===== src/rtl/systolic_pkg.sv =====
// ---------------------------------------------------------------------------
// systolic_pkg
// Shared definitions for the systolic array sequencer:
//   - state_e      : sequencer FSM states, 3-bit encoding
//   - DEF_N, DEF_DATA_W, DEF_ACC_W : default array geometry
//   - drain_cycles : en-high cycles needed after the last activation
// ---------------------------------------------------------------------------
package systolic_pkg;

   localparam int DEF_N      = 8;
   localparam int DEF_DATA_W = 8;
   localparam int DEF_ACC_W  = 32;

   typedef enum logic [2:0] {
      IDLE   = 3'd0,
      WLOAD  = 3'd1,
      CLEAR  = 3'd2,
      STREAM = 3'd3,
      DRAIN  = 3'd4,
      DONE   = 3'd5
   } state_e;

   // A partial sum needs N hops down and N hops across to leave the array.
   function automatic int drain_cycles(input int n);
      return 2 * n;
   endfunction

endpackage


===== src/rtl/systolic_seq_ctrl_if.sv =====
// ---------------------------------------------------------------------------
// systolic_seq_ctrl_if
// Bundles the data-plane signals of the sequencer:
//   wbuf_*  : weight buffer read port (data returns 1 cycle after rd_en)
//   act_*   : activation vector stream into the sequencer
//   sa_*    : systolic array control and data inputs
//   res_*   : result hand-off to the consumer
// Modports: master = sequencer side, slave = environment side.
//
// Handshake rule for act_* and res_*: a transfer happens in exactly the cycle
// where valid and ready are both high at the clock edge; the sender keeps
// valid (and data) stable until that cycle, and the receiver's ready may be
// asserted or withdrawn freely.
// ---------------------------------------------------------------------------
interface systolic_seq_ctrl_if #(
   parameter int N      = 8,
   parameter int DATA_W = 8
);
   localparam int AW = (N > 1) ? $clog2(N) : 1;

   logic                wbuf_rd_en;
   logic [AW-1:0]       wbuf_rd_addr;
   logic [N*DATA_W-1:0] wbuf_rd_data;

   logic                act_valid;
   logic                act_ready;
   logic [N*DATA_W-1:0] act_data;

   logic                sa_en;
   logic                sa_clear_acc;
   logic                sa_load_weight;
   logic [AW-1:0]       sa_load_row;
   logic [N*DATA_W-1:0] sa_weight_vector;
   logic [N*DATA_W-1:0] sa_act_vector;

   logic                res_valid;
   logic                res_ready;

   modport master (
      output wbuf_rd_en, wbuf_rd_addr,
      input  wbuf_rd_data,
      input  act_valid, act_data,
      output act_ready,
      output sa_en, sa_clear_acc, sa_load_weight, sa_load_row,
      output sa_weight_vector, sa_act_vector,
      output res_valid,
      input  res_ready
   );

   modport slave (
      input  wbuf_rd_en, wbuf_rd_addr,
      output wbuf_rd_data,
      output act_valid, act_data,
      input  act_ready,
      input  sa_en, sa_clear_acc, sa_load_weight, sa_load_row,
      input  sa_weight_vector, sa_act_vector,
      input  res_valid,
      output res_ready
   );

endinterface


===== src/rtl/sysctrl_wload_seq.sv =====
// ---------------------------------------------------------------------------
// sysctrl_wload_seq
// Weight-load sequencer. While go_i is high it issues N buffer reads at
// addresses 0..N-1 and, one cycle behind each read, a load strobe with the
// matching row index. The pass takes N+1 cycles; done_o marks the last one.
// Ports:
//   clk, rst   : clock, synchronous active-high reset
//   go_i       : high for the whole weight-load phase
//   rd_en_o    : buffer read strobe
//   rd_addr_o  : buffer row address (0 when not reading)
//   load_o     : array weight load strobe
//   row_o      : array target row (0 when not loading)
//   done_o     : final cycle of the pass
// ---------------------------------------------------------------------------
module sysctrl_wload_seq #(
   parameter int N  = 8,
   parameter int AW = 3
) (
   input  logic          clk,
   input  logic          rst,
   input  logic          go_i,
   output logic          rd_en_o,
   output logic [AW-1:0] rd_addr_o,
   output logic          load_o,
   output logic [AW-1:0] row_o,
   output logic          done_o
);
   // Counts 0..N: N read cycles plus one trailing cycle for the last load.
   localparam int CW = $clog2(N + 1);

   logic [CW-1:0] cyc_q, cyc_d;
   logic          load_q;
   logic [AW-1:0] row_q;

   assign rd_en_o   = go_i && (cyc_q < CW'(N));
   assign rd_addr_o = rd_en_o ? cyc_q[AW-1:0] : '0;
   assign done_o    = go_i && (cyc_q == CW'(N));
   assign load_o    = load_q;
   assign row_o     = row_q;

   always_comb begin
      cyc_d = '0;
      if (go_i && !done_o) cyc_d = cyc_q + CW'(1);
   end

   // Read data arrives one cycle after the strobe, so the load strobe and
   // row index are the read strobe and address delayed by one register.
   always_ff @(posedge clk) begin
      if (rst) begin
         cyc_q  <= '0;
         load_q <= 1'b0;
         row_q  <= '0;
      end else begin
         cyc_q  <= cyc_d;
         load_q <= rd_en_o;
         row_q  <= rd_addr_o;
      end
   end

endmodule


===== src/rtl/systolic_seq_ctrl.sv =====
// ---------------------------------------------------------------------------
// systolic_seq_ctrl
// Tile sequencer for an N x N weight-stationary systolic array. A start in
// IDLE runs one tile: weight load (skipped when cfg_reuse_w=1), one
// accumulator clear, cfg_num_vec activation vectors through a valid/ready
// handshake, DRAIN_CYC drain cycles, then res_valid held until res_ready.
// Ports:
//   clk, rst        : clock, synchronous active-high reset
//   start           : begin a tile (sampled only in IDLE)
//   cfg_num_vec     : activation vectors in the tile
//   cfg_reuse_w     : keep resident weights, skip the weight load
//   busy            : high in every state except IDLE
//   dbg_state       : current FSM state (systolic_pkg::state_e encoding)
//   bus             : weight buffer, activation, array and result signals
// Optional build macro SYSCTRL_PERF_CNT_EN adds:
//   perf_clr        : synchronous clear of the performance counters
//   perf_busy_cyc   : saturating count of busy cycles
//   perf_stall_cyc  : saturating count of STREAM cycles without act_valid
// ---------------------------------------------------------------------------
module systolic_seq_ctrl
   import systolic_pkg::*;
#(
   parameter int N         = DEF_N,
   parameter int DATA_W    = DEF_DATA_W,
   parameter int CNT_W     = 16,
   parameter int DRAIN_CYC = drain_cycles(N)
) (
   input  logic             clk,
   input  logic             rst,
   input  logic             start,
   input  logic [CNT_W-1:0] cfg_num_vec,
   input  logic             cfg_reuse_w,
   output logic             busy,
   output logic [2:0]       dbg_state,
   systolic_seq_ctrl_if.master bus
`ifdef SYSCTRL_PERF_CNT_EN
   ,
   input  logic             perf_clr,
   output logic [31:0]      perf_busy_cyc,
   output logic [31:0]      perf_stall_cyc
`endif
);
   localparam int AW = (N > 1) ? $clog2(N) : 1;
   localparam int DW = $clog2(DRAIN_CYC + 1);

   localparam logic [2:0] S_IDLE   = IDLE;
   localparam logic [2:0] S_WLOAD  = WLOAD;
   localparam logic [2:0] S_CLEAR  = CLEAR;
   localparam logic [2:0] S_STREAM = STREAM;
   localparam logic [2:0] S_DRAIN  = DRAIN;
   localparam logic [2:0] S_DONE   = DONE;

   logic [2:0]       state_q, state_d;
   logic [CNT_W-1:0] num_vec_q, num_vec_d;
   logic [CNT_W-1:0] vec_cnt_q, vec_cnt_d;
   logic [DW-1:0]    drain_q, drain_d;

   logic             act_fire;
   logic             wl_go, wl_rd_en, wl_load, wl_done;
   logic [AW-1:0]    wl_addr, wl_row;

   assign act_fire = (state_q == S_STREAM) && bus.act_valid;
   assign wl_go    = (state_q == S_WLOAD);

   sysctrl_wload_seq #(
      .N  (N),
      .AW (AW)
   ) u_wload (
      .clk       (clk),
      .rst       (rst),
      .go_i      (wl_go),
      .rd_en_o   (wl_rd_en),
      .rd_addr_o (wl_addr),
      .load_o    (wl_load),
      .row_o     (wl_row),
      .done_o    (wl_done)
   );

   // cfg_reuse_w only steers the IDLE exit, so it is consumed at acceptance
   // rather than stored.
   always_comb begin
      state_d   = state_q;
      num_vec_d = num_vec_q;
      vec_cnt_d = vec_cnt_q;
      drain_d   = drain_q;
      case (state_q)
         S_IDLE: begin
            if (start) begin
               num_vec_d = cfg_num_vec;
               vec_cnt_d = '0;
               drain_d   = '0;
               state_d   = cfg_reuse_w ? S_CLEAR : S_WLOAD;
            end
         end
         S_WLOAD: begin
            if (wl_done) state_d = S_CLEAR;
         end
         S_CLEAR: begin
            state_d = (num_vec_q != '0) ? S_STREAM : S_DONE;
         end
         S_STREAM: begin
            // Equality against num_vec-1 keeps the count inside CNT_W bits
            // even for the all-ones vector count.
            if (act_fire) begin
               if (vec_cnt_q == num_vec_q - CNT_W'(1)) begin
                  vec_cnt_d = '0;
                  state_d   = S_DRAIN;
               end else begin
                  vec_cnt_d = vec_cnt_q + CNT_W'(1);
               end
            end
         end
         S_DRAIN: begin
            if (drain_q == DW'(DRAIN_CYC - 1)) begin
               drain_d = '0;
               state_d = S_DONE;
            end else begin
               drain_d = drain_q + DW'(1);
            end
         end
         S_DONE: begin
            if (bus.res_ready) state_d = S_IDLE;
         end
         default: state_d = S_IDLE;
      endcase
   end

   always_ff @(posedge clk) begin
      if (rst) begin
         state_q   <= S_IDLE;
         num_vec_q <= '0;
         vec_cnt_q <= '0;
         drain_q   <= '0;
      end else begin
         state_q   <= state_d;
         num_vec_q <= num_vec_d;
         vec_cnt_q <= vec_cnt_d;
         drain_q   <= drain_d;
      end
   end

   // All outputs decode from registered state, so a reset drops every
   // strobe in the following cycle.
   assign busy                 = (state_q != S_IDLE);
   assign dbg_state            = state_q;
   assign bus.wbuf_rd_en       = wl_rd_en;
   assign bus.wbuf_rd_addr     = wl_addr;
   assign bus.sa_load_weight   = wl_load;
   assign bus.sa_load_row      = wl_row;
   assign bus.sa_weight_vector = bus.wbuf_rd_data;
   assign bus.act_ready        = (state_q == S_STREAM);
   assign bus.sa_en            = act_fire || (state_q == S_DRAIN);
   assign bus.sa_clear_acc     = (state_q == S_CLEAR);
   assign bus.sa_act_vector    = act_fire ? bus.act_data : '0;
   assign bus.res_valid        = (state_q == S_DONE);

`ifdef SYSCTRL_PERF_CNT_EN
   logic [31:0] perf_busy_q, perf_stall_q;

   always_ff @(posedge clk) begin
      if (rst || perf_clr) begin
         perf_busy_q  <= '0;
         perf_stall_q <= '0;
      end else begin
         if (busy && (perf_busy_q != '1)) perf_busy_q <= perf_busy_q + 32'd1;
         if ((state_q == S_STREAM) && !bus.act_valid && (perf_stall_q != '1))
            perf_stall_q <= perf_stall_q + 32'd1;
      end
   end

   assign perf_busy_cyc  = perf_busy_q;
   assign perf_stall_cyc = perf_stall_q;
`endif

endmodule


===== src/flat_wrapper.sv =====
// flat-port wrapper written by rule: the top's interface ports become plain ports
module systolic_seq_ctrl_flat import systolic_pkg::*;
#(
   parameter int N         = DEF_N,
   parameter int DATA_W    = DEF_DATA_W,
   parameter int CNT_W     = 16,
   parameter int DRAIN_CYC = drain_cycles(N)
)
  (clk, rst, start, cfg_num_vec, cfg_reuse_w, busy, dbg_state, bus_wbuf_rd_en, bus_wbuf_rd_addr, bus_wbuf_rd_data, bus_act_valid, bus_act_data, bus_act_ready, bus_sa_en, bus_sa_clear_acc, bus_sa_load_weight, bus_sa_load_row, bus_sa_weight_vector, bus_sa_act_vector, bus_res_valid, bus_res_ready);
  systolic_seq_ctrl_if #(.N(N), .DATA_W(DATA_W)) bus_i ();
  input  logic clk;
  input  logic rst;
  input  logic start;
  input  logic [CNT_W-1:0] cfg_num_vec;
  input  logic cfg_reuse_w;
  output logic busy;
  output logic [2:0] dbg_state;
  output wire logic [$bits(bus_i.wbuf_rd_en)-1:0] bus_wbuf_rd_en;
  output wire logic [$bits(bus_i.wbuf_rd_addr)-1:0] bus_wbuf_rd_addr;
  input wire logic [$bits(bus_i.wbuf_rd_data)-1:0] bus_wbuf_rd_data;
  input wire logic [$bits(bus_i.act_valid)-1:0] bus_act_valid;
  input wire logic [$bits(bus_i.act_data)-1:0] bus_act_data;
  output wire logic [$bits(bus_i.act_ready)-1:0] bus_act_ready;
  output wire logic [$bits(bus_i.sa_en)-1:0] bus_sa_en;
  output wire logic [$bits(bus_i.sa_clear_acc)-1:0] bus_sa_clear_acc;
  output wire logic [$bits(bus_i.sa_load_weight)-1:0] bus_sa_load_weight;
  output wire logic [$bits(bus_i.sa_load_row)-1:0] bus_sa_load_row;
  output wire logic [$bits(bus_i.sa_weight_vector)-1:0] bus_sa_weight_vector;
  output wire logic [$bits(bus_i.sa_act_vector)-1:0] bus_sa_act_vector;
  output wire logic [$bits(bus_i.res_valid)-1:0] bus_res_valid;
  input wire logic [$bits(bus_i.res_ready)-1:0] bus_res_ready;
  assign bus_wbuf_rd_en = bus_i.wbuf_rd_en;
  assign bus_wbuf_rd_addr = bus_i.wbuf_rd_addr;
  assign bus_i.wbuf_rd_data = bus_wbuf_rd_data;
  assign bus_i.act_valid = bus_act_valid;
  assign bus_i.act_data = bus_act_data;
  assign bus_act_ready = bus_i.act_ready;
  assign bus_sa_en = bus_i.sa_en;
  assign bus_sa_clear_acc = bus_i.sa_clear_acc;
  assign bus_sa_load_weight = bus_i.sa_load_weight;
  assign bus_sa_load_row = bus_i.sa_load_row;
  assign bus_sa_weight_vector = bus_i.sa_weight_vector;
  assign bus_sa_act_vector = bus_i.sa_act_vector;
  assign bus_res_valid = bus_i.res_valid;
  assign bus_i.res_ready = bus_res_ready;
  systolic_seq_ctrl #(.N(N), .DATA_W(DATA_W), .CNT_W(CNT_W), .DRAIN_CYC(DRAIN_CYC)) u_core (.clk(clk), .rst(rst), .start(start), .cfg_num_vec(cfg_num_vec), .cfg_reuse_w(cfg_reuse_w), .busy(busy), .dbg_state(dbg_state), .bus(bus_i));
endmodule

===== config.mk =====
export PLATFORM = asap7
export DESIGN_NAME = systolic_seq_ctrl_flat
export DESIGN_NICKNAME = d
export VERILOG_FILES = /design/src/rtl/systolic_pkg.sv /design/src/rtl/systolic_seq_ctrl_if.sv /design/src/rtl/sysctrl_wload_seq.sv /design/src/rtl/systolic_seq_ctrl.sv /design/src/flat_wrapper.sv
export SDC_FILE = /design/constraint.sdc
export NUM_CORES = 1
export LEC_CHECK = 0
export BUFFER_PORTS_ARGS = -buffer_cell BUFx3_ASAP7_75t_R
export CORE_ASPECT_RATIO = 0.6
export CORE_MARGIN = 0.75
export CORE_UTILIZATION = 44
export CORNER = BC
export CTS_CLUSTER_DIAMETER = 8
export DETAILED_ROUTE_END_ITERATION = 10
export PLACE_DENSITY = 0.92
export SYNTH_ARGS = -nofsm -noshare
export SYNTH_HDL_FRONTEND = slang
export SYNTH_HIERARCHICAL = 1
export SYNTH_MINIMUM_KEEP_SIZE = 0
export SYNTH_SLANG_ARGS = --single-unit

===== constraint.sdc =====
# times in ps, capacitances in fF
create_clock -name clk -period 680 [get_ports clk]
set_clock_uncertainty 20 [all_clocks]
set_input_delay 204 -clock clk [delete_from_list [all_inputs] [get_ports clk]]
set_output_delay 204 -clock clk [all_outputs]
set_load 1 [all_outputs]

===== asap7_excerpts/config.mk =====
# Some lines of asap7/config.mk
# A value set with ?= is a default, which the design's own settings replace.
export DONT_USE_CELLS          = *x1p*_ASAP7* *xp*_ASAP7*
export DONT_USE_CELLS          += SDF* ICG*
export MIN_ROUTING_LAYER       ?= M2
export MIN_CLK_ROUTING_LAYER   ?= M4
export MAX_ROUTING_LAYER       ?= M7

===== asap7_excerpts/tech.lef =====
# Some lines of asap7/lef/asap7_tech_1x_201209.lef
LAYER M2
  TYPE ROUTING ;
  DIRECTION HORIZONTAL ;
  WIDTH 0.018 ;
  PITCH 0.045 0.036 ;
END M2
LAYER M3
  TYPE ROUTING ;
  DIRECTION VERTICAL ;
  PITCH 0.036 ;
  WIDTH 0.018 ;
END M3
LAYER M4
  TYPE ROUTING ;
  DIRECTION HORIZONTAL ;
  PITCH 0.048 ;
  WIDTH 0.024 ;
END M4
LAYER M5
  TYPE ROUTING ;
  DIRECTION VERTICAL ;
  PITCH 0.048 ;
  WIDTH 0.024 ;
END M5
LAYER M6
  TYPE ROUTING ;
  DIRECTION HORIZONTAL ;
  PITCH 0.064 ;
  WIDTH 0.032 ;
END M6
LAYER M7
  TYPE ROUTING ;
  DIRECTION VERTICAL ;
  PITCH 0.064 ;
  WIDTH 0.032 ;
  TYPE ROUTING ;
  DIRECTION VERTICAL ;
END M7
# Some lines of asap7/lef/asap7sc7p5t_28_R_1x_220121a.lef
SITE asap7sc7p5t
  CLASS CORE ;
  SIZE 0.054 BY 0.270 ;
END asap7sc7p5t

===== asap7_excerpts/setRC.tcl =====
# Some lines of asap7/setRC.tcl
# kohm/um and fF/um, for estimates until the routed wires are extracted.
set_layer_rc -layer M2 -resistance 4.62311E-02 -capacitance 1.84542E-01
set_layer_rc -layer M3 -resistance 3.63251E-02 -capacitance 1.53955E-01
set_layer_rc -layer M4 -resistance 2.03083E-02 -capacitance 1.89434E-01
set_layer_rc -layer M5 -resistance 1.93005E-02 -capacitance 1.71593E-01
set_layer_rc -layer M6 -resistance 1.18619E-02 -capacitance 1.76146E-01
set_layer_rc -layer M7 -resistance 1.25311E-02 -capacitance 1.47030E-01
set_wire_rc -signal -resistance 3.23151E-02 -capacitance 1.73323E-01
set_wire_rc -clock -resistance 5.13971E-02 -capacitance 1.44549E-01

===== asap7_excerpts/cells.lib =====
/* An excerpt, not the whole library; the values are those that the flow read. Cells: for some kinds
   of gate, the type with the most total area after synthesis of the first run. Some cells of the
   worst setup path after layout of the first run are included. Delay tables are given for some arcs
   of that path, cut to the rows and columns near its slews and loads. All files have the units and
   conditions of the first. Everything else is left out. */
/* asap7/lib/NLDM/asap7sc7p5t_INVBUF_RVT_FF_nldm_220122.lib.gz */
library (asap7sc7p5t_INVBUF_RVT_FF_nldm_211120) {
  delay_model : table_lookup;
  capacitive_load_unit (1,ff);
  leakage_power_unit : "1pW";
  time_unit : "1ps";
  voltage_unit : "1V";
  nom_temperature : 0;
  nom_voltage : 0.77;
  operating_conditions (PVT_0P77V_0C) {
    process : 1;
    temperature : 0;
    voltage : 0.77;
  }
  lu_table_template (delay_template_7x7_x1) {
    variable_1 : input_net_transition;
    variable_2 : total_output_net_capacitance;
  }
  cell (BUFx2_ASAP7_75t_R) {
    area : 0.0729;
    leakage_power () {
      value : 86.9786;
    }
    pin (Y) {
      direction : output;
      function : "A";
    }
    pin (A) {
      direction : input;
      capacitance : 0.577042;
    }
  }
  cell (BUFx3_ASAP7_75t_R) {
    area : 0.08748;
    pin (Y) {
      direction : output;
      function : "A";
      timing () {
        related_pin : "A";
        timing_sense : positive_unate;
        timing_type : combinational;
        cell_rise (delay_template_7x7_x1) {
          index_1 ("5, 10, 20");
          index_2 ("1.44, 2.88, 5.76, 11.52, 23.04, 46.08");
          values ( \
            "11.5991, 13.2707, 16.1685, 21.4832, 31.7658, 52.1587", \
            "13.1278, 14.7776, 17.6644, 22.9715, 33.2555, 53.6453", \
            "15.8255, 17.495, 20.3944, 25.6585, 35.9459, 56.3511" \
          );
        }
      }
    }
    pin (A) {
      direction : input;
      capacitance : 0.693513;
    }
  }
}
/* asap7/lib/NLDM/asap7sc7p5t_OA_RVT_FF_nldm_211120.lib.gz */
library (asap7sc7p5t_OA_RVT_FF_nldm_211120) {
  cell (OA211x2_ASAP7_75t_R) {
    area : 0.11664;
    leakage_power () {
      value : 109.87;
    }
    pin (Y) {
      direction : output;
      function : "(A1 * B * C) + (A2 * B * C)";
    }
    pin (A1) {
      direction : input;
      capacitance : 0.541166;
    }
    pin (A2) {
      direction : input;
      capacitance : 0.570419;
    }
    pin (B) {
      direction : input;
      capacitance : 0.437017;
    }
    pin (C) {
      direction : input;
      capacitance : 0.447261;
    }
  }
}
/* asap7/lib/NLDM/asap7sc7p5t_SIMPLE_RVT_FF_nldm_211120.lib.gz */
library (asap7sc7p5t_SIMPLE_RVT_FF_nldm_250407) {
  lu_table_template (delay_template_7x7) {
    variable_1 : input_net_transition;
    variable_2 : total_output_net_capacitance;
  }
  cell (AND2x2_ASAP7_75t_R) {
    area : 0.08748;
    cell_leakage_power : 91.3895;
    leakage_power () {
      value : 91.3895;
    }
    pin (Y) {
      direction : output;
      function : "(A * B)";
    }
    pin (A) {
      direction : input;
      capacitance : 0.565527;
    }
    pin (B) {
      direction : input;
      capacitance : 0.577011;
    }
  }
  cell (AND3x1_ASAP7_75t_R) {
    area : 0.08748;
    pin (Y) {
      direction : output;
      function : "(A * B * C)";
      timing () {
        related_pin : "B";
        timing_sense : positive_unate;
        timing_type : combinational;
        cell_rise (delay_template_7x7) {
          index_1 ("5, 10");
          index_2 ("0.72, 1.44, 2.88");
          values ( \
            "16.7725, 19.377, 23.8259", \
            "17.7186, 20.3156, 24.7689" \
          );
        }
      }
    }
    pin (A) {
      direction : input;
      capacitance : 0.653322;
    }
    pin (B) {
      direction : input;
      capacitance : 0.612447;
    }
    pin (C) {
      direction : input;
      capacitance : 0.645417;
    }
  }
  cell (NAND2x1_ASAP7_75t_R) {
    area : 0.08748;
    cell_leakage_power : 73.0228;
    leakage_power () {
      value : 73.0228;
    }
    pin (Y) {
      direction : output;
      function : "(!A) + (!B)";
    }
    pin (A) {
      direction : input;
      capacitance : 1.07898;
    }
    pin (B) {
      direction : input;
      capacitance : 1.08055;
    }
  }
  cell (OR2x2_ASAP7_75t_R) {
    area : 0.08748;
    pin (Y) {
      direction : output;
      function : "(A) + (B)";
      timing () {
        related_pin : "A";
        timing_sense : positive_unate;
        timing_type : combinational;
        cell_rise (delay_template_7x7) {
          index_1 ("40, 80, 160, 320");
          index_2 ("1.44, 2.88");
          values ( \
            "23.0483, 25.4439", \
            "28.7377, 31.2608", \
            "36.1603, 38.9041", \
            "45.8217, 48.9425" \
          );
        }
      }
    }
    pin (A) {
      direction : input;
      capacitance : 0.574119;
    }
    pin (B) {
      direction : input;
      capacitance : 0.572042;
    }
  }
}
/* asap7/lib/NLDM/asap7sc7p5t_SEQ_RVT_FF_nldm_220123.lib */
library (asap7sc7p5t_SEQ_RVT_FF_nldm_220123) {
  cell (DFFHQNx1_ASAP7_75t_R) {
    area : 0.2916;
    leakage_power () {
      value : 150.698;
    }
    pin (QN) {
      direction : output;
      function : "IQN";
    }
    pin (CLK) {
      direction : input;
      capacitance : 0.52201;
    }
    pin (D) {
      direction : input;
      capacitance : 0.62135;
    }
    ff (IQN,IQNN) {
      clocked_on : "CLK";
      next_state : "!D";
    }
  }
}

* Word level (Yosys, flattened, before mapping)
Index checks and enable logic that the tools add are counted.
Storage, ports and cells: output and inout bits 144, register bits after elaboration 48, logic and storage cells 61, input port bits 150
Operators by class: order comparisons 1, bitwise operators 1, reduce and logical (&&, ||, !) cells 16, equal/unequal tests 14, muxes and demuxes 18, add/sub/neg operators 4
Operators by type and width (number):
- $mux 64 | 1
- $mux 16 | 3
- $pmux 16 s2 | 1
- $mux 3 | 8
- $pmux 3 s6 | 1
- $add 16x1->16 const B | 1
- $eq 16x16->1 | 1
- $reduce_bool 16->1 | 1
- $sub 16x1->16 const B | 1
- $mux 5 | 2
- $ne 2x1->1 const B | 5
- $pmux 5 s2 | 1
- $eq 3x2->1 const B | 2
- $eq 3x3->1 const B | 2
- $reduce_and 6->1 | 1
- $add 5x1->5 const B | 1
- $eq 5x4->1 const B | 1
- $add 4x1->4 const B | 1
- $eq 4x4->1 const B | 1
- $logic_and 1x1->1 | 4
- $lt 4x4->1 const B | 1
- $reduce_and 2->1 | 2
- $reduce_bool 2->1 | 2
- $eq 3x1->1 const B | 1
- 9 further kinds | 9

* Longest topological paths before layout
Gate-level depths: netlist of the first run.
word-level depth 6, gate-level depth with buffers 11, gate-level depth less buffers 9

* Cells and area by module
The synthesis of the first run kept the hierarchy.
Modules (own cells, without submodules):
- systolic_seq_ctrl | area an instance 46.583 um2, instances 1, cells an instance 416, seq. area each 11.664 um2
- sysctrl_wload_seq | area an instance 5.336 um2, instances 1, cells an instance 43, seq. area each 2.333 um2

* Worst setup path after synthesis of the first run
OpenSTA, ideal clock, no wires.
kind input-to-output, start in bus_act_valid, end out bus_sa_act_vector[13], slack 171.9 ps, stages on the path 4, data required time 456.0 ps, path buffers 2, arrival time 284.1 ps, cell sequence AND3x1 -> BUFx2 -> BUFx2 -> AND2x2
Between the ends: word-level cells in the longest chain between the ends 2
Ends and longest elaborated chain:
- from (decl) | line flat_wrapper.sv:21 | input wire logic [$bits(bus_i.act_valid)-1:0] bus_act_valid;
- $logic_and 1x1->1 | line systolic_seq_ctrl.sv:62 | assign act_fire = (state_q == S_STREAM) && bus.act_valid;
- $mux 64 | line systolic_seq_ctrl.sv:154 | assign bus.sa_act_vector = act_fire ? bus.act_data : '0;
- to (decl) | line flat_wrapper.sv:29 | output wire logic [$bits(bus_i.sa_act_vector)-1:0] bus_sa_act_vector;
No other way between the ends.

* Worst setup path in the final report of the first run
start in bus_act_valid, end out bus_sa_en
Between the ends: word-level cells in the longest chain between the ends 2
Ends and longest elaborated chain:
- $logic_and 1x1->1 | line systolic_seq_ctrl.sv:62
- $logic_or 1x1->1 | line systolic_seq_ctrl.sv:152 | assign bus.sa_en = act_fire || (state_q == S_DRAIN);
- to (decl) | line flat_wrapper.sv:24 | output wire logic [$bits(bus_i.sa_en)-1:0] bus_sa_en;
No other way between the ends.

* Cells and area after synthesis of the first run, for the excerpt's cell types
Instances and area:
- DFFHQNx1 | number 48, area of all instances 13.997 um2
- AND2x2 | number 70, area of all instances 6.124 um2
- BUFx2 | number 81, area of all instances 5.905 um2
- NAND2x1 | number 30, area of all instances 2.624 um2
- OA211x2 | number 20, area of all instances 2.333 um2
- AND3x1 | number 18, area of all instances 1.575 um2
- OR2x2 | number 8, area of all instances 0.700 um2
- BUFx3 | number 1, area of all instances 0.087 um2
- types not in the excerpt (24) | number 183, area of all instances 18.575 um2
- all cells | number 459, area of all instances 51.919 um2

* Slew, load and delay along the final worst setup path of the first run
With extracted wires. A load is pins plus wire; the timer also models wire resistance, so a delay can differ from the table's value at that load.
Start of the path: kind input-to-output, arrival at the input port 204.0 ps
Arcs:
- BUFx3 | arc A to Y, edge in and out rise to rise, wire delay to the input 0.1 ps, input slew 0.2 ps, fanout 2, load 1.63 fF, cell delay 10.3 ps, output arrival 214.4 ps
- AND3x1 | arc B to Y, edge in and out rise to rise, wire delay to the input 0.2 ps, input slew 6.6 ps, fanout 1, load 0.78 fF, cell delay 17.3 ps, output arrival 231.8 ps
- BUFx3 | arc A to Y, edge in and out rise to rise, wire delay to the input 0.1 ps, input slew 10.7 ps, fanout 65, load 43.20 fF, cell delay 42.2 ps, output arrival 274.0 ps
- OR2x2 | arc A to Y, edge in and out rise to rise, wire delay to the input 18.4 ps, input slew 112.7 ps, fanout 1, load 0.77 fF, cell delay 30.5 ps, output arrival 323.0 ps
- BUFx3 | arc A to Y, edge in and out rise to rise, wire delay to the input 0.1 ps, input slew 8.9 ps, fanout 1, load 1.14 fF, cell delay 12.4 ps, output arrival 335.5 ps
At the end point: arrival time 335.6 ps, data required time 456.0 ps, slack 120.4 ps

==> impl_metrics.xml, run 1 <==
<?xml version="1.0" encoding="UTF-8"?>
<metrics>
  <group name="pwr">
    <metric name="switching_share" unit="%">38.69</metric>
    <metric name="total_switching_power" unit="W">0.0002059</metric>
    <metric name="cell_internal_pwr" unit="W">0.0003262</metric>
    <metric name="share_comb_of_total_power" unit="%">53.6</metric>
    <metric name="clock_power_share" unit="%">14.9</metric>
    <metric name="power_density" unit="nW/um2">8554</metric>
    <metric name="sequentialPowerShare" unit="%">31.5</metric>
    <metric name="vdd.ir_drop.worst" unit="mV">2.424</metric>
    <metric name="leakage" unit="nW">44.81</metric>
  </group>
  <group name="routing">
    <metric name="m4_wirelength" unit="um">159</metric>
    <metric name="drt-m2-wl" unit="um">444</metric>
    <metric name="vias" unit="">4289</metric>
    <metric name="detail_route.drc_violations" unit="">0</metric>
    <metric name="antenna_violating_nets_post_route" unit="">0</metric>
    <metric name="post_drt_wl_per_cell" unit="um">2.148</metric>
    <metric name="m3RoutedLength" unit="um">601</metric>
    <metric name="drt_first_pass_iters" unit="">4</metric>
    <metric name="topRoutingLayerUsed" unit="">M6</metric>
    <metric name="via_per_inst" unit="">7.113</metric>
    <metric name="drt-total-wl" unit="um">1295</metric>
    <metric name="drt-initial-drc-count" unit="">118</metric>
  </group>
  <group name="synth">
    <metric name="yosys_warnings" unit="">34</metric>
    <metric name="syn_inst" unit="">459</metric>
    <metric name="synth_cell_types" unit="">32</metric>
    <metric name="postSynthAreaPerCell" unit="um2">0.1131</metric>
    <metric name="synth.yosys.seq_area_share" unit="%">26.96</metric>
    <metric name="synth-async-reset-ratio" unit="%">0</metric>
    <metric name="yosys_register_bits" unit="">48</metric>
    <metric name="syn-cell-area" unit="um2">51.92</metric>
    <metric name="syn_nets" unit="">609</metric>
    <metric name="postSynth.topFlopCell" unit="">DFFHQNx1</metric>
  </group>
  <group name="global_route">
    <metric name="global_route.usage.total" unit="%">10.07</metric>
    <metric name="grt_pass1_wl" unit="um">1998</metric>
    <metric name="pin_count_of_the_biggest_net_entering_global_routing" unit="">66</metric>
    <metric name="grt-ovfl-total" unit="">0</metric>
    <metric name="vias_in_the_first_global_route" unit="">4007</metric>
  </group>
  <group name="sta">
    <metric name="period_minus_slack" unit="ps">559.6</metric>
    <metric name="timing_hold_violations_final" unit="">0</metric>
    <metric name="max_slew.worst_pin.slew" unit="ps">192.2</metric>
    <metric name="rsz0062_at_grt" unit="">false</metric>
    <metric name="timing.final.setup_violations" unit="">0</metric>
    <metric name="fin_setup_tns" unit="ps">0</metric>
    <metric name="slew-limit-headroom" unit="%">39.93</metric>
    <metric name="achievable-frequency" unit="GHz">1.787</metric>
    <metric name="timing.final.max_slew_violations" unit="">0</metric>
    <metric name="post-route-period-util" unit="%">82.29</metric>
  </group>
  <group name="flow_run">
    <metric name="max_cap_violations" unit="">0</metric>
  </group>
  <group name="layout">
    <metric name="diodes" unit="">0</metric>
    <metric name="post_route_cells_drive_above_1_share" unit="%">58.38</metric>
    <metric name="design.final.nets" unit="">692</metric>
    <metric name="layout_commonest_cell" unit="">BUFx3</metric>
    <metric name="final_cell_mix" unit="">166 x BUFx3, 70 x AND2x2, 48 x DFFHQNx1, 34 x INVx1, 30 x NAND2x1</metric>
    <metric name="synthToLayoutAreaGrowth" unit="%">19.80</metric>
    <metric name="postLayoutCoreUtil" unit="%">54.90</metric>
  </group>
  <group name="floorplanning">
    <metric name="floorplan.die.width" unit="um">15.52</metric>
    <metric name="die-height" unit="um">9.914</metric>
    <metric name="boundaryPins" unit="">294</metric>
    <metric name="core_area" unit="um2">113.3</metric>
    <metric name="fp.dieArea" unit="um2">153.9</metric>
    <metric name="start_util" unit="%">45.83</metric>
    <metric name="core.rowCount" unit="">30</metric>
  </group>
  <group name="worst_setup_path">
    <metric name="critical-path-max-stage-delay" unit="ps">42</metric>
    <metric name="setup.worst_path.start_class" unit="">primary input</metric>
    <metric name="cpMaxStageDelayCell" unit="">BUFx3</metric>
    <metric name="critical-path-top-cell-by-count" unit="">BUFx3</metric>
    <metric name="cp_cell_sequence" unit="">BUFx3 &gt; AND3x1 &gt; BUFx3 &gt; OR2x2 &gt; BUFx3</metric>
    <metric name="worstPathMaxFanout" unit="">65</metric>
    <metric name="required" unit="ps">456</metric>
    <metric name="rrSetupSlack" unit="ps">344</metric>
    <metric name="critical_path.n_buffers_inverters" unit="">3</metric>
    <metric name="cp_data_arrival_time" unit="ps">336</metric>
    <metric name="critPathTopFamily" unit="">buffers and inverters</metric>
    <metric name="timing.critical_path.to_type" unit="">primary output</metric>
    <metric name="critical_path_class" unit="">in2out</metric>
  </group>
  <group name="cts">
    <metric name="clock_sink_count" unit="">48</metric>
    <metric name="cts-htree-levels" unit="">2</metric>
    <metric name="cts_tree" unit="">built</metric>
    <metric name="clock_pin_slew_of_the_registers_on_the_worst_case_setup_and_hold_paths" unit="ps">21</metric>
    <metric name="clock_tree.buffer_depth" unit="">2</metric>
    <metric name="post_cts.repair.setup_buffers" unit="">0</metric>
    <metric name="cts-resized-gates" unit="">0</metric>
    <metric name="worst_skew_pair.late_latency" unit="ps">45</metric>
    <metric name="post_cts_hold_buffer_count" unit="">0</metric>
    <metric name="cts_root_buffer" unit="">BUFx4</metric>
    <metric name="cts_buffers" unit="">5</metric>
  </group>
  <group name="placement">
    <metric name="gp_congestion" unit="">0.5900</metric>
    <metric name="post-dp-hpwl" unit="um">1063</metric>
    <metric name="buffer_ports.inserted" unit="">165</metric>
  </group>
  <group name="hold_path">
    <metric name="worstHoldPathType" unit="">reg2reg</metric>
  </group>
  <group name="run_status">
    <metric name="status" unit="">finished, final reports clean</metric>
  </group>
</metrics>
path summary, 6_finish.rpt:
path                                     startpoint             endpoint  cells past startpoint
worst max register to register  u_core/dbg_state[2]  u_core/vec_cnt_q[7]                      8
worst min register to register    u_core/drain_q[4]    u_core/drain_q[4]                      1
worst min-delay path              u_core/drain_q[4]    u_core/drain_q[4]                      1
worst max-delay path                  bus_act_valid            bus_sa_en                      5
metrics by stage:
step / worst slack (ps) / cell area [um2] / total power, W / hold slack [ps] / std cells
after floorplan: 171.9 / 51.92 / 0.0004229 / 15.70 / 459
after global placement: 129.1 / 61.06 / 0.0004493 / 16.75 / 595
after detailed placement: 126.4 / 61.06 / 0.0004546 / 17.67 / 595
after CTS: 126.2 / 62.20 / 0.0005304 / 18.10 / 603
after global routing: 117.2 / 62.20 / 0.0005480 / 20.01 / 603
final: 120.4 / 62.20 / 0.0005321 / 18.21 / 603
cell type report:
class	instances	area, um2
clock buffer	6	0.9477
clock inverter	2	0.1895
fill	529	51.09
inverter	34	1.487
multi-input combinational	287	29.31
sequential	48	14.00
tap	60	1.750
timing repair buffer	166	14.52
Yosys cell counts (10+ instances only):
master,count,area share (%)
BUFx2,81,11
AND2x2,70,12
DFFHQNx1,48,27
INVx1,34,2.9
NAND2x1,30,5.1
OA211x2,20,4.5
AND3x1,18,3.0
AO21x1,18,3.0
NOR2x1,17,2.9
OR3x1,13,2.2
XNOR2x2,13,4.0
OAI21x1,10,2.2
OR4x1,10,2.0
layer usage:
metal	up-vias	track usage, %
M7	-	0
M6	0	1.613
M5	56	2.424
M4	153	4.125
M3	320	21.21
M2	2131	20.03
M1	1629	-
logic make-up after synthesis:
kind of cell,synth area share (%)
AOI/OAI and AO/OA,15.33
xor gates and xnor gates,6.796
buffers and inverters,16.60
DFF,26.96
and+or+nand+nor,34.32
power by group through the flow:
stage	logic, W	clock network [W]	registers, W
final	0.000285	0.0000793	0.000168
after CTS	0.000284	0.0000792	0.000167
after global routing	0.000297	0.0000826	0.000169
after floorplan	0.000265	0	0.000158
after detailed placement	0.000283	0	0.000171
after global placement	0.000279	0	0.000171
registers in the layout (all words and copies together) (netlist names):
| register | cells |
|---|---|
| u_core/num_vec_q | 16 |
| u_core/vec_cnt_q | 16 |
| u_core/drain_q | 5 |
| u_core/u_wload/cyc_q | 4 |
| u_core/dbg_state | 3 |
| u_core/u_wload/row_o | 3 |
| u_core/u_wload/load_o | 1 |
Note: power is estimated with default switching activity, not from simulation.
==> run 2, diff against run 1 <==
Settings changed: ABC_AREA from default to 1, PLACE_DENSITY 0.92 to 0.89.
Clock period 680 ps to 574 ps, I/O delays scaled along.
==> impl_metrics.xml, run 2 <==
<?xml version="1.0" encoding="UTF-8"?>
<metrics>
  <group name="worst_setup_path">
    <metric name="critical_path.n_buffers_inverters" unit="">2</metric>
    <metric name="rrSetupSlack" unit="ps">258</metric>
    <metric name="crit-reg2reg-launch" unit="">u_core/num_vec_q[1]</metric>
    <metric name="setup.worst_path.end" unit="">bus_sa_act_vector[2]</metric>
    <metric name="critical-path-max-stage-delay" unit="ps">47</metric>
    <metric name="worst_r2r_path_depth" unit="">11</metric>
    <metric name="critical_path_class" unit="">in2out</metric>
    <metric name="critPathTopFamily" unit="">buffers and inverters</metric>
    <metric name="critical-path-top-cell-by-count" unit="">BUFx3</metric>
    <metric name="required" unit="ps">382</metric>
    <metric name="worst_setup_path_startpoint" unit="">bus_act_valid</metric>
    <metric name="cp_cell_sequence" unit="">BUFx3 &gt; AND3x1 &gt; BUFx3</metric>
    <metric name="worstPathMaxFanout" unit="">66</metric>
    <metric name="regToRegEndpoint" unit="">u_core/vec_cnt_q[2]</metric>
    <metric name="cp_data_arrival_time" unit="ps">276</metric>
    <metric name="cp_num_cells" unit="">3</metric>
    <metric name="timing.critical_path.to_type" unit="">primary output</metric>
    <metric name="setup.worst_path.start_class" unit="">primary input</metric>
    <metric name="cpMaxStageDelayCell" unit="">BUFx3</metric>
  </group>
  <group name="routing">
    <metric name="drt_first_pass_iters" unit="">3</metric>
    <metric name="post_drt_wl_per_cell" unit="um">2.286</metric>
    <metric name="via_per_inst" unit="">7.105</metric>
    <metric name="drt-total-wl" unit="um">1552</metric>
    <metric name="antenna_violating_nets_post_route" unit="">0</metric>
    <metric name="drt-initial-drc-count" unit="">74</metric>
    <metric name="detail_route.drc_violations" unit="">0</metric>
    <metric name="vias" unit="">4824</metric>
  </group>
  <group name="synth">
    <metric name="post-synth-top-area-cell" unit="">DFFHQNx1</metric>
    <metric name="synth-async-reset-ratio" unit="%">0</metric>
    <metric name="syn-cell-area" unit="um2">59.56</metric>
    <metric name="yosys_register_bits" unit="">48</metric>
    <metric name="syn_nets" unit="">680</metric>
    <metric name="synth.yosys.seq_area_share" unit="%">23.50</metric>
    <metric name="yosysMostFrequentCell" unit="">BUFx2</metric>
    <metric name="postSynth.topFlopCell" unit="">DFFHQNx1</metric>
    <metric name="synth_cell_types" unit="">31</metric>
    <metric name="postSynthAreaPerCell" unit="um2">0.1124</metric>
    <metric name="syn_inst" unit="">530</metric>
    <metric name="synth.cells.most_frequent" unit="">86 x BUFx2, 83 x AND3x1, 54 x INVx1</metric>
    <metric name="synth_top_area_share" unit="%">23.50</metric>
    <metric name="yosys_warnings" unit="">34</metric>
    <metric name="netlist_top_cells_area" unit="">DFFHQNx1 24%, AND3x1 12%, BUFx2 11%, NOR2x1 7.1%, XOR2x2 6.5%</metric>
  </group>
  <group name="cts">
    <metric name="post_cts.repair.setup_buffers" unit="">0</metric>
    <metric name="post_cts_hold_buffer_count" unit="">0</metric>
    <metric name="clock_sink_count" unit="">48</metric>
    <metric name="clock_pin_slew_of_the_registers_on_the_worst_case_setup_and_hold_paths" unit="ps">19</metric>
    <metric name="cts-htree-levels" unit="">2</metric>
    <metric name="cts_buffers" unit="">5</metric>
    <metric name="worst_skew_pair.late_latency" unit="ps">44</metric>
    <metric name="clock_tree.buffer_depth" unit="">2</metric>
    <metric name="cts-resized-gates" unit="">0</metric>
    <metric name="cts_tree" unit="">built</metric>
    <metric name="cts_root_buffer" unit="">BUFx4</metric>
  </group>
  <group name="floorplanning">
    <metric name="die-height" unit="um">10.51</metric>
    <metric name="floorplan.die.width" unit="um">16.52</metric>
    <metric name="fp.dieArea" unit="um2">173.7</metric>
    <metric name="core_area" unit="um2">133.8</metric>
    <metric name="start_util" unit="%">44.53</metric>
    <metric name="boundaryPins" unit="">294</metric>
    <metric name="core.rowCount" unit="">33</metric>
  </group>
  <group name="pwr">
    <metric name="power_density" unit="nW/um2">10750</metric>
    <metric name="finalPower" unit="W">0.0007514</metric>
    <metric name="vdd.ir_drop.worst" unit="mV">3.306</metric>
    <metric name="leakage" unit="nW">48.15</metric>
  </group>
  <group name="sta">
    <metric name="slew-limit-headroom" unit="%">35.56</metric>
    <metric name="timing.final.setup_violations" unit="">0</metric>
    <metric name="rsz0062_at_grt" unit="">false</metric>
    <metric name="period_minus_slack" unit="ps">468.7</metric>
    <metric name="max_slew.worst_pin.slew" unit="ps">206.2</metric>
    <metric name="fin_setup_tns" unit="ps">0</metric>
    <metric name="achievable-frequency" unit="GHz">2.134</metric>
    <metric name="post-route-period-util" unit="%">81.65</metric>
    <metric name="timing_hold_violations_final" unit="">0</metric>
    <metric name="timing.final.max_slew_violations" unit="">0</metric>
  </group>
  <group name="layout">
    <metric name="largest_registers" unit="">u_core/num_vec_q (16), u_core/vec_cnt_q (16), u_core/drain_q (5)</metric>
    <metric name="final_cell_mix" unit="">167 x BUFx3, 83 x AND3x1, 54 x INVx1, 48 x NOR2x1, 48 x DFFHQNx1</metric>
    <metric name="design.final.nets" unit="">763</metric>
    <metric name="diodes" unit="">0</metric>
    <metric name="post_route_cells_drive_above_1_share" unit="%">42.90</metric>
    <metric name="layout_commonest_cell" unit="">BUFx3</metric>
    <metric name="synthToLayoutAreaGrowth" unit="%">17.38</metric>
    <metric name="post_layout_nonfiller_instances" unit="">679</metric>
  </group>
  <group name="global_route">
    <metric name="vias_in_the_first_global_route" unit="">4535</metric>
    <metric name="grt-ovfl-total" unit="">0</metric>
    <metric name="pin_count_of_the_biggest_net_entering_global_routing" unit="">67</metric>
    <metric name="grt_pass1_wl" unit="um">2300</metric>
    <metric name="global_route.usage.total" unit="%">10.63</metric>
  </group>
  <group name="placement">
    <metric name="dpl.cell_count" unit="">672</metric>
    <metric name="post-dp-hpwl" unit="um">1302</metric>
    <metric name="gp_congestion" unit="">0.6215</metric>
    <metric name="buffer_ports.inserted" unit="">165</metric>
  </group>
  <group name="flow_run">
    <metric name="max_cap_violations" unit="">0</metric>
  </group>
  <group name="hold_path">
    <metric name="worstHoldPathType" unit="">reg2reg</metric>
    <metric name="whs_path_depth" unit="">1</metric>
    <metric name="hold_path.startpoint" unit="">u_core/drain_q[4]</metric>
  </group>
  <group name="run_status">
    <metric name="status" unit="">finished, final reports clean</metric>
  </group>
</metrics>
[run 2: changes by cell type after synthesis, moves of 13 or more]
cell	change
XOR2x2	+15
NAND3x1	+15
NOR2x1	+31
INVx1	+20
OR3x1	-13
AND2x2	-59
AND3x1	+65
[run 2: kinds of logic after synthesis]
| family | share of synthesized area [%] |
|---|---|
| AO/OA/AOI/OAI | 13.51 |
| AND/OR/NAND/NOR | 38.97 |
| XOR/XNOR | 7.834 |
| flip-flops | 23.50 |
| buffers and inverters | 16.18 |
[run 2: cell type report]
| class | count | area, um2 |
|---|---|---|
| fill | 645 | 63.85 |
| multi-input combinational | 333 | 35.93 |
| timing repair buffer | 167 | 14.61 |
| sequential | 48 | 14.00 |
| inverter | 58 | 2.639 |
| tap | 66 | 1.925 |
| clock buffer | 7 | 0.8165 |
[run 2: routing by layer]
layer  wire [um]  track usage, %
M2           505           22.44
M3           561           16.23
M4           251           6.298
M5           223           7.702
M6            11           1.091
M7             0               0
[run 2: worst min path at each step]
stage,endpoint
2_1_floorplan,u_core/drain_q[4]
3_3_place_gp,u_core/drain_q[4]
3_5_place_dp,u_core/drain_q[4]
4_1_cts,u_core/drain_q[4]
5_1_grt,u_core/drain_q[4]
6_report,u_core/drain_q[4]
[run 2: stage by stage]
| step | util, % | hold slack, ps | worst slack (ps) | cell area (um2) |
|---|---|---|---|---|
| after floorplan | - | 14.55 | 146.8 | 59.56 |
| after global routing | 52.27 | 18.12 | 102.8 | 69.91 |
| after CTS | 52.27 | 16.83 | 111.3 | 69.91 |
| final | 52.27 | 16.47 | 105.3 | 69.91 |
| after global placement | 51.66 | 15.66 | 115.1 | 69.09 |
| after detailed placement | 51.66 | 16.29 | 111.3 | 69.09 |
[run 2: power by group]
part / internal (W) / switching, W / total, W
Sequential: 0.000161 / 0.0000311 / 0.000192
Combinational: 0.000205 / 0.000279 / 0.000484
Clock: 0.0000350 / 0.0000402 / 0.0000752
Total: 0.000401 / 0.000351 / 0.000751
[run 2: worst register-to-register path, delay by kind of cell (launching register included)]
family | cells | stage delay (ps)
AND/OR/NAND/NOR | 8 | 145
AO/OA/AOI/OAI | 2 | 70
flip-flops | 1 | 51
XOR/XNOR | 1 | 19
==> run 3, diff against run 2 <==
Settings changed: CORE_UTILIZATION 44 to 41, PLACE_DENSITY 0.89 to 0.87.
Clock period 574 ps to 393 ps, I/O delays scaled along.
==> impl_metrics.xml, run 3 (synthesis results as in run 2) <==
<?xml version="1.0" encoding="UTF-8"?>
<metrics>
  <group name="global_route">
    <metric name="pin_count_of_the_biggest_net_entering_global_routing" unit="">39</metric>
    <metric name="grt-ovfl-total" unit="">0</metric>
    <metric name="grt_pass1_wl" unit="um">2010</metric>
    <metric name="vias_in_the_first_global_route" unit="">4220</metric>
    <metric name="global_route.usage.total" unit="%">8.338</metric>
  </group>
  <group name="pwr">
    <metric name="switching_share" unit="%">47.25</metric>
    <metric name="cell_internal_pwr" unit="W">0.0005693</metric>
    <metric name="clock_power_share" unit="%">9.4</metric>
    <metric name="share_comb_of_total_power" unit="%">64.6</metric>
    <metric name="total_switching_power" unit="W">0.0005099</metric>
    <metric name="sequentialPowerShare" unit="%">26.0</metric>
    <metric name="vdd.ir_drop.worst" unit="mV">4.085</metric>
    <metric name="power_density" unit="nW/um2">15350</metric>
    <metric name="leakage" unit="nW">48.53</metric>
  </group>
  <group name="cts">
    <metric name="clock_tree.buffer_depth" unit="">2</metric>
    <metric name="cts_buffers" unit="">5</metric>
    <metric name="cts-resized-gates" unit="">0</metric>
    <metric name="post_cts.repair.setup_buffers" unit="">0</metric>
    <metric name="worst_skew_pair.late_latency" unit="ps">44</metric>
    <metric name="cts_tree" unit="">built</metric>
    <metric name="clock_sink_count" unit="">48</metric>
    <metric name="cts_root_buffer" unit="">BUFx4</metric>
    <metric name="post_cts_hold_buffer_count" unit="">0</metric>
    <metric name="cts-htree-levels" unit="">2</metric>
    <metric name="clock_pin_slew_of_the_registers_on_the_worst_case_setup_and_hold_paths" unit="ps">21</metric>
  </group>
  <group name="hold_path">
    <metric name="worstHoldPathType" unit="">reg2reg</metric>
    <metric name="whs_path_depth" unit="">1</metric>
  </group>
  <group name="layout">
    <metric name="design.final.nets" unit="">766</metric>
    <metric name="filler_cell_count" unit="">730</metric>
    <metric name="largest_registers" unit="">u_core/num_vec_q (16), u_core/vec_cnt_q (16), u_core/drain_q (5)</metric>
    <metric name="postLayoutCoreUtil" unit="%">49.25</metric>
    <metric name="layout_commonest_cell" unit="">BUFx3</metric>
    <metric name="post_route_cells_drive_above_1_share" unit="%">43.18</metric>
    <metric name="post-route-cell-area" unit="um2">70.32</metric>
    <metric name="final_cell_mix" unit="">167 x BUFx3, 83 x AND3x1, 54 x INVx1, 48 x NOR2x1, 48 x DFFHQNx1</metric>
    <metric name="synthToLayoutAreaGrowth" unit="%">18.07</metric>
    <metric name="diodes" unit="">0</metric>
  </group>
  <group name="worst_setup_path">
    <metric name="regToRegEndpoint" unit="">u_core/vec_cnt_q[8]</metric>
    <metric name="worst_setup_path_startpoint" unit="">u_core/dbg_state[0]</metric>
    <metric name="worstPathMaxFanout" unit="">38</metric>
    <metric name="cp_data_arrival_time" unit="ps">242</metric>
    <metric name="critical_path_class" unit="">reg2out</metric>
    <metric name="worst_r2r_path_depth" unit="">11</metric>
    <metric name="rrSetupSlack" unit="ps">81</metric>
    <metric name="setup.worst_path.end" unit="">bus_sa_act_vector[10]</metric>
    <metric name="setup.worst_path.start_class" unit="">flip-flop</metric>
    <metric name="timing.critical_path.to_type" unit="">primary output</metric>
    <metric name="required" unit="ps">255</metric>
    <metric name="crit-reg2reg-launch" unit="">u_core/num_vec_q[6]</metric>
  </group>
  <group name="routing">
    <metric name="drt-initial-drc-count" unit="">102</metric>
    <metric name="vias" unit="">4614</metric>
    <metric name="detail_route.drc_violations" unit="">0</metric>
    <metric name="via_per_inst" unit="">6.746</metric>
    <metric name="drt-m2-wl" unit="um">514</metric>
    <metric name="drt_first_pass_iters" unit="">4</metric>
    <metric name="m3RoutedLength" unit="um">583</metric>
    <metric name="m4_wirelength" unit="um">182</metric>
    <metric name="drt-total-wl" unit="um">1345</metric>
    <metric name="post_drt_wl_per_cell" unit="um">1.966</metric>
    <metric name="antenna_violating_nets_post_route" unit="">0</metric>
  </group>
  <group name="placement">
    <metric name="post-dp-hpwl" unit="um">1119</metric>
    <metric name="buffer_ports.inserted" unit="">165</metric>
    <metric name="placed_cell_area" unit="um2">69.59</metric>
    <metric name="gp_congestion" unit="">0.5792</metric>
  </group>
  <group name="sta">
    <metric name="timing.final.setup_violations" unit="">0</metric>
    <metric name="fin_setup_tns" unit="ps">0</metric>
    <metric name="post-route-period-util" unit="%">96.76</metric>
    <metric name="rsz0062_at_grt" unit="">false</metric>
    <metric name="max_slew.worst_pin.slew" unit="ps">94.90</metric>
    <metric name="achievable-frequency" unit="GHz">2.630</metric>
    <metric name="timing_hold_violations_final" unit="">0</metric>
    <metric name="period_minus_slack" unit="ps">380.3</metric>
    <metric name="timing.final.max_slew_violations" unit="">0</metric>
    <metric name="slew-limit-headroom" unit="%">70.34</metric>
  </group>
  <group name="floorplanning">
    <metric name="die-height" unit="um">10.84</metric>
    <metric name="core.rowCount" unit="">34</metric>
    <metric name="core_area" unit="um2">142.8</metric>
    <metric name="fp.dieArea" unit="um2">184.8</metric>
    <metric name="floorplan.die.width" unit="um">17.06</metric>
    <metric name="boundaryPins" unit="">294</metric>
    <metric name="start_util" unit="%">41.72</metric>
  </group>
  <group name="run_status">
    <metric name="status" unit="">finished, final reports clean</metric>
  </group>
  <group name="flow_run">
    <metric name="max_cap_violations" unit="">0</metric>
  </group>
</metrics>
[run 3: cell count changes in the layout (fill, tap and decap cells not counted), sizes merged]
cell,before,now
BUF,174,176
INV,58,59
[run 3: power by group through the flow]
stage	registers (W)	logic (W)	clock network, W
after floorplan	0.000277	0.000629	0
after global placement	0.000288	0.000692	0
after detailed placement	0.000288	0.000697	0
after CTS	0.000281	0.000699	0.000102
after global routing	0.000283	0.000731	0.000108
final	0.000281	0.000697	0.000102
[run 3: layout make-up]
class	instances	area [um2]	share of cell area (%)
Clock buffer	6	0.6269	0.8916
Clock inverter	1	0.1021	0.1451
Inverter	58	2.639	3.753
Multi-Input combinational cell	333	35.93	51.09
Sequential cell	48	14.00	19.90
Tap cell	68	1.983	2.820
Timing Repair Buffer	170	15.05	21.40
[run 3: through the flow]
stage / total power [W] / hold slack, ps / cells / setup slack [ps]
global placement: 0.0009804 / 15.58 / 677 / 48.75
CTS: 0.001082 / 16.23 / 684 / 12.41
global route: 0.001121 / 17.59 / 684 / 3.304
detailed placement: 0.0009858 / 15.80 / 677 / 46.11
finish: 0.001079 / 16.25 / 684 / 12.72
floorplan: 0.0009063 / 14.55 / 530 / 74.40
[run 3: critical path, cell delays in order (launching register included)]
cell	delay, ps
DFFHQNx1	50
INVx1	22
AND3x1	49
BUFx6f	33
AND3x1	24
BUFx3	13
[run 3: per-layer routing]
metal	GRT usage [%]	share of wire [%]
M2	19.51	38
M5	1.772	3.7
M6	1.162	1.0
M4	3.186	14
M3	15.61	43
M7	0	0
[run 3: how the worst min path moves through the flow]
stage,start,end,slack (ps)
after global placement,u_core/drain_q[4],u_core/drain_q[4],16
after CTS,u_core/drain_q[4],u_core/drain_q[4],16
after detailed placement,u_core/drain_q[4],u_core/drain_q[4],16
after global routing,u_core/drain_q[1],u_core/drain_q[1],18
after floorplan,u_core/drain_q[4],u_core/drain_q[4],15
final,u_core/drain_q[4],u_core/drain_q[4],16
